<file path="config.mk">
export PLATFORM = asap7
export DESIGN_NAME = frodo_mm_agu_flat
export DESIGN_NICKNAME = d
export VERILOG_FILES = /design/src/rtl/frodo_pkg.sv /design/src/rtl/frodo_mm_agu_if.sv /design/src/rtl/frodo_nest_cnt.sv /design/src/rtl/frodo_mm_agu.sv /design/src/flat_wrapper.sv
export SDC_FILE = /design/constraint.sdc
export NUM_CORES = 1
export LEC_CHECK = 0
export BUFFER_PORTS_ARGS = -buffer_cell BUFx4_ASAP7_75t_R
export CAP_MARGIN = 20
export CORE_MARGIN = 1
export CORE_UTILIZATION = 60
export CORNER = BC
export CTS_CLUSTER_SIZE = 14
export DETAILED_ROUTE_END_ITERATION = 6
export HOLD_SLACK_MARGIN = 6.0
export PLACE_DENSITY = 0.82
export SLEW_MARGIN = 20
export SYNTH_ARGS = -nofsm -noshare
export SYNTH_HDL_FRONTEND = slang
export SYNTH_SLANG_ARGS = --single-unit
</file>
<file path="constraint.sdc">
# times in ps, capacitances in fF
create_clock -name clk -period 1045 [get_ports clk]
set_clock_uncertainty 20 [all_clocks]
set_input_delay 209 -clock clk [delete_from_list [all_inputs] [get_ports clk]]
set_output_delay 209 -clock clk [all_outputs]
set_load 2 [all_outputs]
</file>
<file path="src/rtl/frodo_pkg.sv">
// Shared definitions for the FrodoKEM matrix-product address generator:
// mode encodings, controller states and default sizing.
package frodo_pkg;

  localparam int ADDR_W_DEF = 13;
  localparam int LANES_DEF  = 4;
  localparam int DIM_W_DEF  = 11;

  typedef enum logic [1:0] {
    MODE_AB  = 2'b00,
    MODE_ATB = 2'b01,
    MODE_ABE = 2'b10,
    MODE_ILL = 2'b11
  } mode_e;

  typedef enum logic [1:0] {
    ST_IDLE,
    ST_RUN,
    ST_DRAIN,
    ST_DONE
  } state_e;

  // True when any loop bound is zero, i.e. the product is empty.
  function automatic logic dims_empty(input logic [DIM_W_DEF-1:0] m,
                                      input logic [DIM_W_DEF-1:0] k,
                                      input logic [DIM_W_DEF-1:0] jw);
    return (m == '0) || (k == '0) || (jw == '0);
  endfunction

endpackage

</file>
<file path="src/rtl/frodo_mm_agu_if.sv">
// Read/MAC/write bus between the address generator and the RAMs plus MAC
// array. The generator drives everything through the master modport.
interface frodo_mm_agu_if
  import frodo_pkg::*;
#(
  parameter int ADDR_W = ADDR_W_DEF
);

  logic [ADDR_W-1:0] rd_addr_a;
  logic [ADDR_W-1:0] rd_addr_b;
  logic [ADDR_W-1:0] rd_addr_e;
  logic              rd_en_a;
  logic              rd_en_b;
  logic              rd_en_e;
  logic              acc_clr;
  logic              acc_last;
  logic [ADDR_W-1:0] wr_addr;
  logic              wr_en;

  modport master (
    output rd_addr_a, rd_addr_b, rd_addr_e,
    output rd_en_a, rd_en_b, rd_en_e,
    output acc_clr, acc_last,
    output wr_addr, wr_en
  );

  modport slave (
    input rd_addr_a, rd_addr_b, rd_addr_e,
    input rd_en_a, rd_en_b, rd_en_e,
    input acc_clr, acc_last,
    input wr_addr, wr_en
  );

endinterface

</file>
<file path="src/rtl/frodo_nest_cnt.sv">
// Three-level wrapping loop counter (k innermost, then jg, then i) that also
// keeps the running products i*K, k*M, k*JW and i*JW using adders only.
module frodo_nest_cnt
  import frodo_pkg::*;
#(
  parameter int DIM_W  = DIM_W_DEF,
  parameter int ADDR_W = ADDR_W_DEF
) (
  input  logic              clk,
  input  logic              rstn,
  input  logic              clear,
  input  logic              step,
  input  logic [DIM_W-1:0]  bound_k,
  input  logic [DIM_W-1:0]  bound_jw,
  input  logic [DIM_W-1:0]  bound_m,
  output logic [DIM_W-1:0]  k,
  output logic [DIM_W-1:0]  jg,
  output logic [DIM_W-1:0]  i,
  output logic              k_first,
  output logic              k_last,
  output logic              final_tuple,
  output logic [ADDR_W-1:0] off_ik,
  output logic [ADDR_W-1:0] off_km,
  output logic [ADDR_W-1:0] off_kjw,
  output logic [ADDR_W-1:0] off_ijw
);

  logic jg_last;
  logic i_last;

  // Position flags relative to the latched loop bounds.
  always_comb begin
    k_first     = (k == '0);
    k_last      = (k == bound_k - DIM_W'(1));
    jg_last     = (jg == bound_jw - DIM_W'(1));
    i_last      = (i == bound_m - DIM_W'(1));
    final_tuple = k_last & jg_last & i_last;
  end

  // Advance the nest one tuple per step; offsets track the index products.
  always_ff @(posedge clk or negedge rstn) begin
    if (!rstn) begin
      k       <= '0;
      jg      <= '0;
      i       <= '0;
      off_ik  <= '0;
      off_km  <= '0;
      off_kjw <= '0;
      off_ijw <= '0;
    end else if (clear) begin
      k       <= '0;
      jg      <= '0;
      i       <= '0;
      off_ik  <= '0;
      off_km  <= '0;
      off_kjw <= '0;
      off_ijw <= '0;
    end else if (step) begin
      if (k_last) begin
        k       <= '0;
        off_km  <= '0;
        off_kjw <= '0;
        if (jg_last) begin
          jg <= '0;
          if (i_last) begin
            i       <= '0;
            off_ik  <= '0;
            off_ijw <= '0;
          end else begin
            i       <= i + DIM_W'(1);
            off_ik  <= off_ik + ADDR_W'(bound_k);
            off_ijw <= off_ijw + ADDR_W'(bound_jw);
          end
        end else begin
          jg <= jg + DIM_W'(1);
        end
      end else begin
        k       <= k + DIM_W'(1);
        off_km  <= off_km + ADDR_W'(bound_m);
        off_kjw <= off_kjw + ADDR_W'(bound_jw);
      end
    end
  end

endmodule

</file>
<file path="src/rtl/frodo_mm_agu.sv">
// Loop/address generator for FrodoKEM C = A*B (+E): walks (i, jg, k), issues
// A/B/E read addresses, MAC clear/last sidebands aligned to returned data,
// and the C write address once each dot product leaves the MAC pipeline.
module frodo_mm_agu
  import frodo_pkg::*;
#(
  parameter int ADDR_W  = ADDR_W_DEF,
  parameter int LANES   = LANES_DEF,
  parameter int DIM_W   = DIM_W_DEF,
  parameter int RD_LAT  = 1,
  parameter int MAC_LAT = 2
) (
  input  logic              clk,
  input  logic              rstn,
  input  logic              start,
  input  logic [1:0]        mode,
  input  logic [DIM_W-1:0]  dim_m,
  input  logic [DIM_W-1:0]  dim_k,
  input  logic [DIM_W-1:0]  dim_jw,
  input  logic [ADDR_W-1:0] base_a,
  input  logic [ADDR_W-1:0] base_b,
  input  logic [ADDR_W-1:0] base_e,
  input  logic [ADDR_W-1:0] base_c,
  input  logic              en,
  frodo_mm_agu_if.master    bus,
  output logic              busy,
  output logic              done,
  output logic              err
);

  localparam int WL = RD_LAT + MAC_LAT;

  if (RD_LAT < 1 || LANES < 1) begin : g_bad_cfg
    $error("frodo_mm_agu: RD_LAT and LANES must be at least 1");
  end

  state_e            state;
  state_e            state_nxt;
  mode_e             mode_q;
  logic              err_q;
  logic [DIM_W-1:0]  dim_m_q;
  logic [DIM_W-1:0]  dim_k_q;
  logic [DIM_W-1:0]  dim_jw_q;
  logic [ADDR_W-1:0] base_a_q;
  logic [ADDR_W-1:0] base_b_q;
  logic [ADDR_W-1:0] base_e_q;
  logic [ADDR_W-1:0] base_c_q;

  logic              launch;
  logic              issue;
  logic              wr_pending;

  logic [DIM_W-1:0]  k;
  logic [DIM_W-1:0]  jg;
  logic [DIM_W-1:0]  i;
  logic              k_first;
  logic              k_last;
  logic              final_tuple;
  logic [ADDR_W-1:0] off_ik;
  logic [ADDR_W-1:0] off_km;
  logic [ADDR_W-1:0] off_kjw;
  logic [ADDR_W-1:0] off_ijw;
  logic [ADDR_W-1:0] a_off;
  logic [ADDR_W-1:0] row_word;

  logic [RD_LAT-1:0] clr_dl;
  logic [RD_LAT-1:0] last_dl;
  logic [WL-1:0]     wv_dl;
  logic [ADDR_W-1:0] wa_dl [WL];

  assign launch = (state == ST_IDLE) && en && start;
  assign issue  = (state == ST_RUN) && en;

  // Capture the job description on an accepted start.
  always_ff @(posedge clk or negedge rstn) begin
    if (!rstn) begin
      mode_q   <= MODE_AB;
      err_q    <= 1'b0;
      dim_m_q  <= '0;
      dim_k_q  <= '0;
      dim_jw_q <= '0;
      base_a_q <= '0;
      base_b_q <= '0;
      base_e_q <= '0;
      base_c_q <= '0;
    end else if (launch) begin
      mode_q   <= mode_e'(mode);
      err_q    <= (mode_e'(mode) == MODE_ILL);
      dim_m_q  <= dim_m;
      dim_k_q  <= dim_k;
      dim_jw_q <= dim_jw;
      base_a_q <= base_a;
      base_b_q <= base_b;
      base_e_q <= base_e;
      base_c_q <= base_c;
    end
  end

  frodo_nest_cnt #(
    .DIM_W  (DIM_W),
    .ADDR_W (ADDR_W)
  ) u_cnt (
    .clk         (clk),
    .rstn        (rstn),
    .clear       (launch),
    .step        (issue),
    .bound_k     (dim_k_q),
    .bound_jw    (dim_jw_q),
    .bound_m     (dim_m_q),
    .k           (k),
    .jg          (jg),
    .i           (i),
    .k_first     (k_first),
    .k_last      (k_last),
    .final_tuple (final_tuple),
    .off_ik      (off_ik),
    .off_km      (off_km),
    .off_kjw     (off_kjw),
    .off_ijw     (off_ijw)
  );

  // Controller state register; en low holds the controller where it is.
  always_ff @(posedge clk or negedge rstn) begin
    if (!rstn) state <= ST_IDLE;
    else       state <= state_nxt;
  end

  // Next-state logic: illegal mode or empty dims skip straight to DONE.
  always_comb begin
    state_nxt = state;
    if (en) begin
      case (state)
        ST_IDLE: begin
          if (start) begin
            if (mode_e'(mode) == MODE_ILL || dims_empty(dim_m, dim_k, dim_jw))
              state_nxt = ST_DONE;
            else
              state_nxt = ST_RUN;
          end
        end
        ST_RUN:   if (final_tuple) state_nxt = ST_DRAIN;
        ST_DRAIN: if (!wr_pending) state_nxt = ST_DONE;
        ST_DONE:  state_nxt = ST_IDLE;
        default:  state_nxt = ST_IDLE;
      endcase
    end
  end

  // Writes still queued behind the one currently leaving the pipeline.
  always_comb begin
    wr_pending = 1'b0;
    for (int s = 0; s < WL - 1; s++) wr_pending = wr_pending | wv_dl[s];
  end

  // Sideband and write delay lines; they only shift while en is high.
  always_ff @(posedge clk or negedge rstn) begin
    if (!rstn) begin
      clr_dl  <= '0;
      last_dl <= '0;
      wv_dl   <= '0;
      for (int s = 0; s < WL; s++) wa_dl[s] <= '0;
    end else if (en) begin
      clr_dl[0]  <= issue & k_first;
      last_dl[0] <= issue & k_last;
      for (int s = 1; s < RD_LAT; s++) begin
        clr_dl[s]  <= clr_dl[s-1];
        last_dl[s] <= last_dl[s-1];
      end
      wv_dl[0] <= issue & k_last;
      wa_dl[0] <= base_c_q + row_word;
      for (int s = 1; s < WL; s++) begin
        wv_dl[s] <= wv_dl[s-1];
        wa_dl[s] <= wa_dl[s-1];
      end
    end
  end

  // Address arithmetic from the running offsets; A is walked column-wise
  // when transposed.
  always_comb begin
    a_off    = (mode_q == MODE_ATB) ? (off_km + ADDR_W'(i)) : (off_ik + ADDR_W'(k));
    row_word = off_ijw + ADDR_W'(jg);
  end

  assign bus.rd_addr_a = base_a_q + a_off;
  assign bus.rd_addr_b = base_b_q + off_kjw + ADDR_W'(jg);
  assign bus.rd_addr_e = base_e_q + row_word;
  assign bus.rd_en_a   = issue;
  assign bus.rd_en_b   = issue;
  assign bus.rd_en_e   = issue & k_last & (mode_q == MODE_ABE);
  assign bus.acc_clr   = en & clr_dl[RD_LAT-1];
  assign bus.acc_last  = en & last_dl[RD_LAT-1];
  assign bus.wr_en     = en & wv_dl[WL-1];
  assign bus.wr_addr   = wa_dl[WL-1];

  assign busy = (state != ST_IDLE);
  assign done = en & (state == ST_DONE);
  assign err  = done & err_q;

endmodule

</file>
<file path="src/flat_wrapper.sv">
// flat-port wrapper written by rule: the top's interface ports become plain ports
module frodo_mm_agu_flat import frodo_pkg::*;
#(
  parameter int ADDR_W  = ADDR_W_DEF,
  parameter int LANES   = LANES_DEF,
  parameter int DIM_W   = DIM_W_DEF,
  parameter int RD_LAT  = 1,
  parameter int MAC_LAT = 2
)
  (clk, rstn, start, mode, dim_m, dim_k, dim_jw, base_a, base_b, base_e, base_c, en, busy, done, err, bus_rd_addr_a, bus_rd_addr_b, bus_rd_addr_e, bus_rd_en_a, bus_rd_en_b, bus_rd_en_e, bus_acc_clr, bus_acc_last, bus_wr_addr, bus_wr_en);
  frodo_mm_agu_if #(.ADDR_W(ADDR_W)) bus_i ();
  input  logic clk;
  input  logic rstn;
  input  logic start;
  input  logic [1:0] mode;
  input  logic [DIM_W-1:0] dim_m;
  input  logic [DIM_W-1:0] dim_k;
  input  logic [DIM_W-1:0] dim_jw;
  input  logic [ADDR_W-1:0] base_a;
  input  logic [ADDR_W-1:0] base_b;
  input  logic [ADDR_W-1:0] base_e;
  input  logic [ADDR_W-1:0] base_c;
  input  logic en;
  output logic busy;
  output logic done;
  output logic err;
  output wire logic [$bits(bus_i.rd_addr_a)-1:0] bus_rd_addr_a;
  output wire logic [$bits(bus_i.rd_addr_b)-1:0] bus_rd_addr_b;
  output wire logic [$bits(bus_i.rd_addr_e)-1:0] bus_rd_addr_e;
  output wire logic [$bits(bus_i.rd_en_a)-1:0] bus_rd_en_a;
  output wire logic [$bits(bus_i.rd_en_b)-1:0] bus_rd_en_b;
  output wire logic [$bits(bus_i.rd_en_e)-1:0] bus_rd_en_e;
  output wire logic [$bits(bus_i.acc_clr)-1:0] bus_acc_clr;
  output wire logic [$bits(bus_i.acc_last)-1:0] bus_acc_last;
  output wire logic [$bits(bus_i.wr_addr)-1:0] bus_wr_addr;
  output wire logic [$bits(bus_i.wr_en)-1:0] bus_wr_en;
  assign bus_rd_addr_a = bus_i.rd_addr_a;
  assign bus_rd_addr_b = bus_i.rd_addr_b;
  assign bus_rd_addr_e = bus_i.rd_addr_e;
  assign bus_rd_en_a = bus_i.rd_en_a;
  assign bus_rd_en_b = bus_i.rd_en_b;
  assign bus_rd_en_e = bus_i.rd_en_e;
  assign bus_acc_clr = bus_i.acc_clr;
  assign bus_acc_last = bus_i.acc_last;
  assign bus_wr_addr = bus_i.wr_addr;
  assign bus_wr_en = bus_i.wr_en;
  frodo_mm_agu #(.ADDR_W(ADDR_W), .LANES(LANES), .DIM_W(DIM_W), .RD_LAT(RD_LAT), .MAC_LAT(MAC_LAT)) u_core (.clk(clk), .rstn(rstn), .start(start), .mode(mode), .dim_m(dim_m), .dim_k(dim_k), .dim_jw(dim_jw), .base_a(base_a), .base_b(base_b), .base_e(base_e), .base_c(base_c), .en(en), .bus(bus_i), .busy(busy), .done(done), .err(err));
endmodule
</file>
## Yosys cells after proc, flatten, opt, wreduce, memory -nomap -nowiden

Index checks and enable logic that the tools add are counted.

| storage, ports and cells | value |
|---|---|
| bits in registers | 219 |
| bits of input ports | 91 |
| output and inout bits | 61 |
| logic and storage cells | 116 |

| operators by class | value |
|---|---|
| $add $sub $neg | 18 |
| equality and inequality tests | 12 |
| multiplexer cells | 34 |
| bitwise gates (word level) | 11 |
| reductions and logical operators | 18 |

Operator list:

| kind | number |
|---|---|
| 13-bit two-way mux | 17 |
| 11-bit two-way mux | 12 |
| 13-bit by 11-bit adder with 13-bit output | 8 |
| 13-bit adder | 4 |
| 11-bit zero test | 4 |
| 11-bit by 1-bit adder with 11-bit output (second input constant) | 3 |
| 11-bit == test | 3 |
| 11-bit by 1-bit subtractor with 11-bit output (second input constant) | 3 |
| 1-bit AND | 10 |
| 2-bit == test (second input constant) | 4 |
| 2-bit two-way mux | 4 |
| 2-bit one-hot mux with 4 select lines | 1 |
| 2-bit nonzero test | 4 |
| 2-bit by 1-bit == test with 1-bit output (second input constant) | 2 |
| 2-bit inequality test (second input constant) | 2 |
| 4-bit AND reduction | 1 |
| 1-bit logical AND | 3 |
| 1-bit logical OR | 3 |
| 3-bit AND reduction | 1 |
| 2-bit zero test | 1 |
| 2-bit by 1-bit inequality test with 1-bit output (second input constant) | 1 |
| 2-bit AND reduction | 1 |
| 1-bit bitwise OR | 1 |

## Depth between registers and ports, before layout

Gate-level depths: netlist of the first run.

| depth | value |
|---|---|
| depth after elaboration | 7 |
| mapped depth | 19 |
| depth with buffers taken out | 18 |

## Modules after synthesis

Synthesis of the first run repeated with hierarchy kept, for this count alone.

| unflattened totals | value |
|---|---|
| cell total of the unflattened synthesis | 2062 |
| area total of the unflattened synthesis | 272.894 µm² |

Modules (own cells, without submodules):

| module | times used | cells each | area each (µm²) |
|---|---|---|---|
| frodo_mm_agu | 1 | 1155 | 157.843 |
| frodo_nest_cnt | 1 | 907 | 115.051 |

## Worst setup path before layout of the first run

Ideal clock, no wire load.

| timing | value |
|---|---|
| kind | register to output |
| start | register u_core.mode_q[0] |
| end | output bus_rd_addr_a[12] |
| arrival time | 447.3 ps |
| data required time | 816.0 ps |
| setup slack | 368.7 ps |
| stages on the path, launching flop included | 20 |
| buffers on the path | 2 |
| path through | DFFASRHQNx1 > INVx1 > NAND2x1 > BUFx2 > BUFx2 > AO21x1 > NOR2x1 > FAx1 > FAx1 > FAx1 > AND2x2 > AO221x1 > OA31x2 > AO221x1 > NAND3x1 > AO222x2 > NAND2x1 > MAJx2 > MAJx2 > XNOR2x1 |

| between the ends | value |
|---|---|
| word-level cells in the longest chain between the ends | 3 |

Ends and longest elaborated chain:

| element | line | text |
|---|---|---|
| start: declaration | frodo_mm_agu.sv:39 | `mode_e mode_q;` |
| start signal: assignment | frodo_mm_agu.sv:87 | `mode_q <= mode_e'(mode);` |
| 2-bit by 1-bit == test with 1-bit output | frodo_mm_agu.sv:181 | `a_off = (mode_q == MODE_ATB) ? (off_km + ADDR_W'(i)) : (off_ik + ADDR_W'(k));` |
| 13-bit two-way mux | frodo_mm_agu.sv:181 |  |
| 13-bit adder | frodo_mm_agu.sv:185 | `assign bus.rd_addr_a = base_a_q + a_off;` |
| end: declaration | flat_wrapper.sv:27 | `output wire logic [$bits(bus_i.rd_addr_a)-1:0] bus_rd_addr_a;` |

Every way passes these cells.

## Worst setup path after layout of the first run

Same ends and word-level chain as after synthesis.

==> metrics.md, run 1 <==
| Metric | Value |
|---|---|
| Outcome | completed |
| FILL cells | 2120 |
| Hold Vio Cnt, Final | 0 |
| First-pass GRT wire length | 8.02 mm |
| GRT Residual Overflow | 0 |
| Max Cap Viol | 0 |
| Root Driver | BUFx4 |
| Area added between synthesis and finish | 10.6% |
| Clk slew on worst S/H paths | 13 ps |
| CTS Buf Count | 27 |
| WHS Endpoint | u_core.wa_dl[32] |
| Slowest cell on the critical path | NAND2x1 |
| Worst hold start | u_core.wa_dl[32] |
| Worst R2R End | u_core.u_cnt.i[2] |
| DR DRC count | 0 |
| All-Layer GR Usage | 0.122 |
| Fin cells | 2192 |
| Final setup vio count | 0 |
| Final Critical Period | 804 ps |
| Nets | 2157 |
| CTS tree | built |
| GPL Wtd Cong | 0.584 |
| Leak Pwr | 161 nW |
| Max Slew Vio Count | 0 |
| Most frequent cells in the layout | DFFASRHQNx1, TIEHIx1, AO21x1, BUFx4, INVx1 |
| Post-Syn Instances | 1775 |
| F_max | 1240 MHz |
| Chip width | 22.3 um |
| Yosys warnings | 1 |
| DR iter-0 viols | 457 |
| Synth async-reset ratio | 1.00 |
| Worst slew margin | 0.345 |
| Multi-input gate area in the final layout | 146 um2 |
| Starting Density | 0.611 |
| CP Class | reg2out |
| Most used DFF post-synth | DFFASRHQNx1 |
| CTS-repair resized insts | 0 |
| Rows | 74 |
| Final WL | 5.12 mm |
| Number of top-level pins | 152 |
| Die Area | 497 um2 |
| Hold Crit Class | reg2reg |
| Worst R2R Start | u_core.state[1] |
| Synth Register Bits | 218 |
| DP Wirelength | 3.74 mm |
| Hold_buf cts | 0 |
| Fraction of layout cells with a size suffix above 1 | 0.377 |
| Post-route antenna net violation count | 0 |
| Sequential area share after synthesis | 0.334 |
| TritonCTS sink count | 218 |
| Syn Std Cell Area | 247 um2 |
| Placed Area | 265 um2 |
| CP max stage delay | 69 ps |
| Worst setup SP type | register |
| Setup crit end kind | output pin |
| RSZ-0062 raised after global routing | false |
| Vias in the first global route | 15.8k |
| H-tree levels | 1 |
| Reg area | 82.6 um2 |
| Total setup buffers inserted after CTS | 0 |
| Antenna diode count | 0 |
| Final Cycle Share | 0.770 |
| Core area | 405 um2 |
| Clk Latency, worst-skew pair | 75 ps |
| Via Count | 17.2k |
| Avg Cell Area, Syn | 0.139 um2 |
| Final instance area | 273 um2 |
| Die Y | 22.3 um |
| Largest net degree at the start of global routing | 103 |
| Port-buffer cells | 151 |
| DR WL/cell | 2.34 um |
| Crit path max fanout | 20 |
| Data arrival, critical path | 575 ps |
| DR vias/cell | 7.85 |
| First-pass DRT Iterations | 7 |
| VDD IR max | 6.98 mV |
| Reg2Reg Setup Slack | 530 ps |
| Most numerous cell on the critical path | FAx1 |
| Worst-path cell chain | INVx1 > NAND2x1 > AO21x1 > NOR2x1 > FAx1 > FAx1 > FAx1 > AND3x1 > AO221x1 > OA31x2 > AO221x1 > NAND3x1 > AO222x2 > NAND2x1 > MAJx2 > MAJx2 > XNOR2x1 > BUFx4 |
| Netlist cell types | 49 |
| Worst Max-Slew Pin Slew | 210 ps |
| Power density cells | 12300 mW/mm2 |
| Setup TNS | 0 ps |
| Cell total after placement | 2144 |
| Required time of the worst setup path | 816 ps |
| Hold path depth | 1 |
| Deepest clock path buffer count | 3 |
| Reg2Reg Depth | 8 |
worst max path at each step:
| stage | end | slack, ps | from | depth (start not counted) |
|---|---|---|---|---|
| 2_1_floorplan | bus_rd_addr_a[12] | 369 | u_core.mode_q[0] | 19 |
| 3_3_place_gp | bus_rd_addr_e[11] | 327 | u_core.u_cnt.jg[1] | 16 |
| 3_5_place_dp | bus_rd_addr_e[11] | 319 | u_core.u_cnt.jg[1] | 16 |
| 4_1_cts | bus_rd_addr_e[11] | 237 | u_core.u_cnt.jg[1] | 16 |
| 5_1_grt | bus_rd_addr_e[11] | 218 | u_core.u_cnt.jg[1] | 16 |
| 6_report | bus_rd_addr_a[12] | 241 | u_core.mode_q[0] | 18 |
final cells by class:
| class | instances | share of cell area |
|---|---|---|
| sequential | 218 | 0.302 |
| tie | 218 | 0.0349 |
| inverter | 150 | 0.0240 |
| clock inverter | 1 | 0.000320 |
| timing repair buffer | 156 | 0.0593 |
| clock buffer | 46 | 0.0287 |
| multi-input combinational | 1255 | 0.535 |
| tap | 148 | 0.0158 |
synthesized netlist by cell type (all sizes together) (18+ instances only):
cell	number	area share
DFFASRHQN	218	0.33
AO21	199	0.070
BUF	151	0.048
INV	150	0.027
XNOR2	141	0.092
MAJ	110	0.058
AND2	101	0.036
NOR2	101	0.036
OA21	74	0.031
AND3	65	0.023
XOR2	57	0.037
NAND2	54	0.019
OAI21	50	0.024
FA	40	0.033
OR3	36	0.013
OR2	31	0.011
AOI21	25	0.012
OR4	21	0.0087
OA211	20	0.0094
AND4	18	0.0075
metal layers:
layer	wire [um]	up-vias	global-route usage	part of all wire
M4	626	163	0.0273	0.12
M2	1770	9619	0.290	0.35
M7	0	-	0	0
M6	0	0	0	0
M3	2580	1246	0.253	0.50
M1	-	6177	-	-
M5	146	0	0.0229	0.028
power by group:
part / internal (W) / total (W) / switching [W]
logic: 0.00138 / 0.00231 / 0.000931
registers: 0.000489 / 0.000745 / 0.000256
clock network: 0.000195 / 0.000314 / 0.000119
total: 0.00207 / 0.00337 / 0.00131
cell families after synthesis:
| family | synth area share |
|---|---|
| XOR/XNOR | 0.129 |
| adder cells (fa/ha/maj) | 0.0915 |
| flip-flops | 0.334 |
| other | 0.000177 |
| AO/OA/AOI/OAI | 0.205 |
| buffers and inverters | 0.0743 |
| AND/OR/NAND/NOR | 0.166 |
flip-flops by register name, summed over array words and instances (netlist names), 2 cells and up:
signal and cells:
u_core.base_a_q 13, u_core.dim_jw_q 11, u_core.mode_q 2, u_core.u_cnt.off_kjw 13, u_core.u_cnt.off_ijw 13, u_core.u_cnt.off_ik 13
u_core.dim_m_q 11, u_core.bus.wr_addr 13, u_core.u_cnt.i 11, u_core.base_b_q 13, u_core.wa_dl 26, u_core.u_cnt.k 11
u_core.base_c_q 13, u_core.u_cnt.jg 11, u_core.state 2, u_core.wv_dl 3, u_core.base_e_q 13, u_core.dim_k_q 11
u_core.u_cnt.off_km 13
worst max-delay path, delay by kind of cell, from the launching register on:
kind | cells | cell delay, ps
buffers and inverters | 2 | 50
xor gates and xnor gates | 1 | 15
adders and majority gates | 5 | 132
AOI/OAI and AO/OA | 5 | 118
DFF | 1 | 52
and+or+nand+nor | 5 | 129
through the flow:
step	util	total power, W	worst slack [ps]	hold slack [ps]
6_report	0.675	0.00337	241	19.7
3_5_place_dp	0.655	0.00305	319	19.5
3_3_place_gp	0.655	0.00303	327	19.0
2_1_floorplan	-	0.00265	369	17.5
5_1_grt	0.675	0.00348	218	20.3
4_1_cts	0.675	0.00337	237	19.7
(Power assumes the default switching activity.)
==> run 2, diff against run 1 <==
clock period = 830 ps   (was 1045 ps; I/O delays follow)
==> metrics.md, run 2 (synthesized netlist as in run 1, its figures left out) <==
| Metric | Value |
|---|---|
| RSZ-0062 raised after global routing | false |
| Worst setup SP type | register |
| Placed Area | 265 um2 (about the same) |
| First-pass DRT Iterations | 4 (-3) |
| Deepest clock path buffer count | 3 (unchanged) |
| Die Y | 22.3 um (unchanged) |
| Port-buffer cells | 151 (unchanged) |
| DR DRC count | 0 (unchanged) |
| DP Wirelength | 3.74 mm (about the same) |
| Hold Crit Class | reg2reg |
| Reg2Reg Setup Slack | 318 ps (-212 ps) |
| Chip width | 22.3 um (unchanged) |
| Worst R2R Start | u_core.u_cnt.jg[1] |
| Hold_buf cts | 0 (unchanged) |
| Worst R2R End | u_core.wa_dl[37] |
| First-pass GRT wire length | 8.07 mm (+0.74%) |
| DR iter-0 viols | 386 (-16%) |
| Core area | 405 um2 (unchanged) |
| TritonCTS sink count | 218 (unchanged) |
| Nets | 2161 (+0.19%) |
| Starting Density | 0.611 (unchanged) |
| Final WL | 5.11 mm (-0.20%) |
| Root Driver | BUFx4 |
| Setup crit end kind | output pin |
| Largest register FFs | 26 (unchanged) |
| Setup TNS | 0 ps (unchanged) |
| All-Layer GR Usage | 0.122 (about the same) |
| CP Class | reg2out |
| Clk slew on worst S/H paths | 13 ps (about the same) |
| Setup crit start | u_core.u_cnt.jg[1] |
| CTS-repair resized insts | 0 (unchanged) |
| F_max | 1310 MHz |
| Required time of the worst setup path | 644 ps (-172 ps) |
| Largest net degree at the start of global routing | 93 (-9.7%) |
| Most frequent cells in the layout | DFFASRHQNx1, TIEHIx1, AO21x1, BUFx4, INVx1 |
| Max Slew Vio Count | 0 (unchanged) |
| Final instance area | 274 um2 (about the same) |
| FILL cells | 2074 (-2.2%) |
| Final Cycle Share | 0.919 |
| Crit path max fanout | 10 (-50%) |
| Layout Utilization | 0.676 (about the same) |
| Post-route antenna net violation count | 0 (unchanged) |
| Fraction of layout cells with a size suffix above 1 | 0.379 (+0.00182) |
| DR WL/cell | 2.33 um (-0.47%) |
| Worst Setup EP | bus_rd_addr_e[12] |
| Power density cells | 15500 mW/mm2 (+25%) |
| Clk Latency, worst-skew pair | 75 ps (about the same) |
| Total setup buffers inserted after CTS | 0 (unchanged) |
| Vias in the first global route | 15.8k (+0.37%) |
| Leak Pwr | 162 nW (about the same) |
| DR vias/cell | 7.83 (-0.28%) |
| Rows | 74 (unchanged) |
| Final setup vio count | 0 (unchanged) |
| Via Count | 17.2k (-0.012%) |
| Number of top-level pins | 152 (unchanged) |
| CTS tree | built |
| VDD IR max | 7.23 mV (+3.7%) |
| CTS Buf Count | 27 (unchanged) |
| Antenna diode count | 0 (unchanged) |
| Worst slew margin | 0.332 (-0.0131) |
| H-tree levels | 1 (unchanged) |
| Multi-input gate area in the final layout | 146 um2 (unchanged) |
| Largest register by flop count | u_core.wa_dl |
| GPL Wtd Cong | 0.578 (-1.0%) |
| Area added between synthesis and finish | 10.7% (about the same) |
| Data arrival, critical path | 577 ps (+2 ps) |
| Worst Max-Slew Pin Slew | 214 ps (+4.19 ps) |
| Reg2Reg Depth | 15 (+7) |
| GRT Residual Overflow | 0 (unchanged) |
| Die Area | 497 um2 (unchanged) |
| Hold Vio Cnt, Final | 0 (unchanged) |
| Reg area | 82.6 um2 (unchanged) |
| Final Critical Period | 763 ps |
| Outcome | completed |
| Max Cap Viol | 0 (unchanged) |
[run 2: metal layers]
metal  share of wire  global-route usage  vias to the layer above  routed length (um)
M1                 -                   -                     6185                   -
M3              0.50               0.253                     1216                2570
M2              0.35               0.287                     9646                1770
M4              0.12              0.0311                      156                 626
M6                 0                   0                        0                   0
M5             0.029              0.0225                        0                 147
M7                 0                   0                        -                   0
[run 2: critical path, cell delays in order, from the launching register on]
cell and delay [ps]:
DFFASRHQNx1 71, INVx1 36, FAx1 33, MAJx2 29, OA221x2 24, OR2x2 19
MAJx2 20, MAJx2 23, MAJx2 21, MAJx2 22, FAx1 56, INVx1 33
OA21x2 22, OA21x2 12, OA22x2 19, AOI211x1 12, XNOR2x2 27, BUFx4 19
[run 2: through the flow]
step | instances | total power [W] | hold slack (ps) | setup slack, ps
floorplan | 1992 | 0.00333 | 17.5 | 197
global placement | 2147 | 0.00381 | 18.8 | 154
detailed placement | 2147 | 0.00384 | 19.1 | 148
CTS | 2196 | 0.00423 | 19.4 | 66.2
global route | 2198 | 0.00436 | 20.8 | 46.3
finish | 2198 | 0.00423 | 19.1 | 67.1
[run 2: report_power, final]
group	internal, W	switching (W)	total (W)
Clock	0.000230	0.000152	0.000382
Combinational	0.00174	0.00117	0.00291
Sequential	0.000616	0.000322	0.000938
Total	0.00259	0.00164	0.00423
[run 2: cell type report]
type,count,area share
Clock buffer,47,0.0273
Clock inverter,2,0.000586
Inverter,150,0.0240
Multi-Input combinational cell,1255,0.534
Sequential cell,218,0.302
Tap cell,148,0.0158
Tie cell,218,0.0349
Timing Repair Buffer,160,0.0611
[run 2: how the worst min path moves through the flow]
stage / from / end / slack, ps / depth (start not counted)
2_1_floorplan: u_core.wa_dl[29] / u_core.wa_dl[29] / 18 / 1
3_3_place_gp: u_core.wa_dl[32] / u_core.wa_dl[32] / 19 / 1
3_5_place_dp: u_core.wa_dl[29] / u_core.wa_dl[29] / 19 / 1
4_1_cts: u_core.wa_dl[29] / u_core.wa_dl[29] / 19 / 1
5_1_grt: u_core.wa_dl[29] / u_core.wa_dl[29] / 21 / 1
6_report: u_core.wa_dl[29] / u_core.wa_dl[29] / 19 / 1
==> run 3, diff against run 2 <==
CORE_ASPECT_RATIO = 0.6   (was default)
==> metrics.md, run 3 (synthesized netlist as in run 1, its figures left out) <==
| Metric | Value |
|---|---|
| Outcome | completed |
| TritonCTS sink count | 218 (unchanged) |
| FILL cells | 1984 (-4.3%) |
| Via Count | 17.5k (+1.7%) |
| DR vias/cell | 8.09 (+3.4%) |
| Clk slew on worst S/H paths | 11 ps (-2 ps) |
| Largest register FFs | 26 (unchanged) |
| Final instance area | 271 um2 (-0.84%) |
| Setup crit end kind | output pin |
| Core area | 402 um2 (-0.58%) |
| RSZ-0062 raised after global routing | false |
| Final WL | 5.33 mm (+4.3%) |
| Max Slew Vio Count | 0 (unchanged) |
| Setup TNS | 0 ps (unchanged) |
| F_max | 1310 MHz (about the same) |
| Number of top-level pins | 152 (unchanged) |
| Chip width | 28.2 um (+26%) |
| Required time of the worst setup path | 644 ps (about the same) |
| VDD IR max | 8.41 mV (+16%) |
| Deepest clock path buffer count | 3 (unchanged) |
| Root Driver | BUFx8 |
| Final Cycle Share | 0.920 (about the same) |
| GPL Wtd Cong | 0.597 (+3.3%) |
| Cell total after placement | 2139 (-0.37%) |
| First-pass DRT Iterations | 4 (unchanged) |
| Power density cells | 15500 mW/mm2 (+0.23%) |
| Leak Pwr | 160 nW (-0.69%) |
| Clk Latency, worst-skew pair | 68 ps (-7 ps) |
| CTS-repair resized insts | 0 (unchanged) |
| Total setup buffers inserted after CTS | 0 (unchanged) |
| Die Area | 500 um2 (+0.53%) |
| Antenna diode count | 0 (unchanged) |
| Area added between synthesis and finish | 9.75% |
| DP Wirelength | 3.99 mm (+6.5%) |
| Worst slew margin | 0.299 (-0.0335) |
| H-tree levels | 1 (unchanged) |
| Post-route antenna net violation count | 0 (unchanged) |
| Worst Max-Slew Pin Slew | 224 ps (+10.7 ps) |
| Largest register by flop count | u_core.wa_dl |
| Final Critical Period | 763 ps (+0.494 ps) |
| Final setup vio count | 0 (unchanged) |
| Fraction of layout cells with a size suffix above 1 | 0.369 (-0.00985) |
| Hold Vio Cnt, Final | 0 (unchanged) |
| DR DRC count | 0 (unchanged) |
| Vias in the first global route | 15.4k (-2.6%) |
| Most frequent cells in the layout | DFFASRHQNx1, TIEHIx1, AO21x1, BUFx4, INVx1 |
| Nets | 2150 (-0.51%) |
| Hold Crit Class | reg2reg |
| Reg2Reg Setup Slack | 306 ps (-11 ps) |
| Worst setup SP type | register |
| All-Layer GR Usage | 0.126 (+0.00438) |
| Port-buffer cells | 151 (unchanged) |
| DR iter-0 viols | 548 (+42%) |
| Placed Area | 265 um2 (-0.15%) |
| Max Cap Viol | 0 (unchanged) |
| Wire length on M3 | 2.38 mm (-7.4%) |
| CP Class | reg2out |
| CTS Buf Count | 19 (-30%) |
| Rows | 57 (-23%) |
| First-pass GRT wire length | 8.26 mm (+2.3%) |
| CTS tree | built |
| M4 Wirelength | 871 um (+39%) |
| GRT Residual Overflow | 0 (unchanged) |
| DR WL/cell | 2.47 um (+6.1%) |
| Die Y | 17.7 um (-21%) |
| Starting Density | 0.614 (+0.00359) |
| Data arrival, critical path | 577 ps (about the same) |
| Hold_buf cts | 0 (unchanged) |
| Crit path max fanout | 10 (unchanged) |
| Largest net degree at the start of global routing | 127 (+37%) |
| Fin cells | 2161 (-1.7%) |
| DRT M2 WL | 1.94 mm (+9.7%) |
## run 3: cell count changes in the layout (fill, tap and decap cells not counted), sizes merged
cell,change
BUF,-31
INV,-1
## run 3: area by class of cell
type	instances	area, um2	share of cell area
clock buffer	19	5.66	0.0209
clock inverter	1	0.102	0.000376
inverter	150	6.56	0.0242
multi-input combinational	1255	146	0.539
sequential	218	82.6	0.305
tap	143	4.17	0.0154
tie	218	9.54	0.0352
timing repair buffer	157	16.5	0.0607
## run 3: path summary, 6_finish.rpt
check / startpoint / endpoint / cells past startpoint
max: u_core.u_cnt.jg[1] / bus_rd_addr_e[11] / 16
min: u_core.wa_dl[32] / u_core.wa_dl[32] / 1
max reg2reg: u_core.u_cnt.jg[1] / u_core.wa_dl[37] / 15
min reg2reg: u_core.wa_dl[32] / u_core.wa_dl[32] / 1
max in group asynchronous: rstn / u_core.u_cnt.off_ik[8] / 4
min in group asynchronous: rstn / u_core.base_b_q[2] / 1
## run 3: layer usage
layer / vias to the layer above / part of all wire / track usage
M1: 6143 / - / -
M4: 154 / 0.16 / 0.0408
M7: - / 0 / 0
M6: 0 / 0.00056 / 0
M2: 9708 / 0.36 / 0.338
M3: 1482 / 0.45 / 0.225
M5: 6 / 0.025 / 0.0213
## run 3: critical path, cell delays in order (launching register included)
cell,delay (ps)
DFFASRHQNx1,72
INVx1,36
FAx1,91
FAx1,36
INVx1,20
MAJx2,26
MAJx2,20
MAJx2,20
MAJx2,22
INVx1,10
FAx1,21
MAJx2,29
MAJx2,22
MAJx2,21
MAJx2,20
XNOR2x2,21
BUFx4,18
## run 3: where the power goes
part | switching [W] | internal [W]
combinational | 0.00118 | 0.00174
sequential | 0.000330 | 0.000617
clock | 0.000149 | 0.000192
total | 0.00165 | 0.00255
## run 3: stage by stage
| step | setup WS (ps) | hold WS [ps] | util | total power [W] |
|---|---|---|---|---|
| 6_report | 66.6 | 19.4 | 0.674 | 0.00420 |
| 5_1_grt | 51.3 | 20.7 | 0.674 | 0.00433 |
| 4_1_cts | 67.5 | 19.7 | 0.673 | 0.00420 |
| 3_5_place_dp | 139 | 19.4 | 0.658 | 0.00385 |
| 3_3_place_gp | 150 | 18.9 | 0.658 | 0.00381 |
| 2_1_floorplan | 197 | 17.5 | - | 0.00333 |
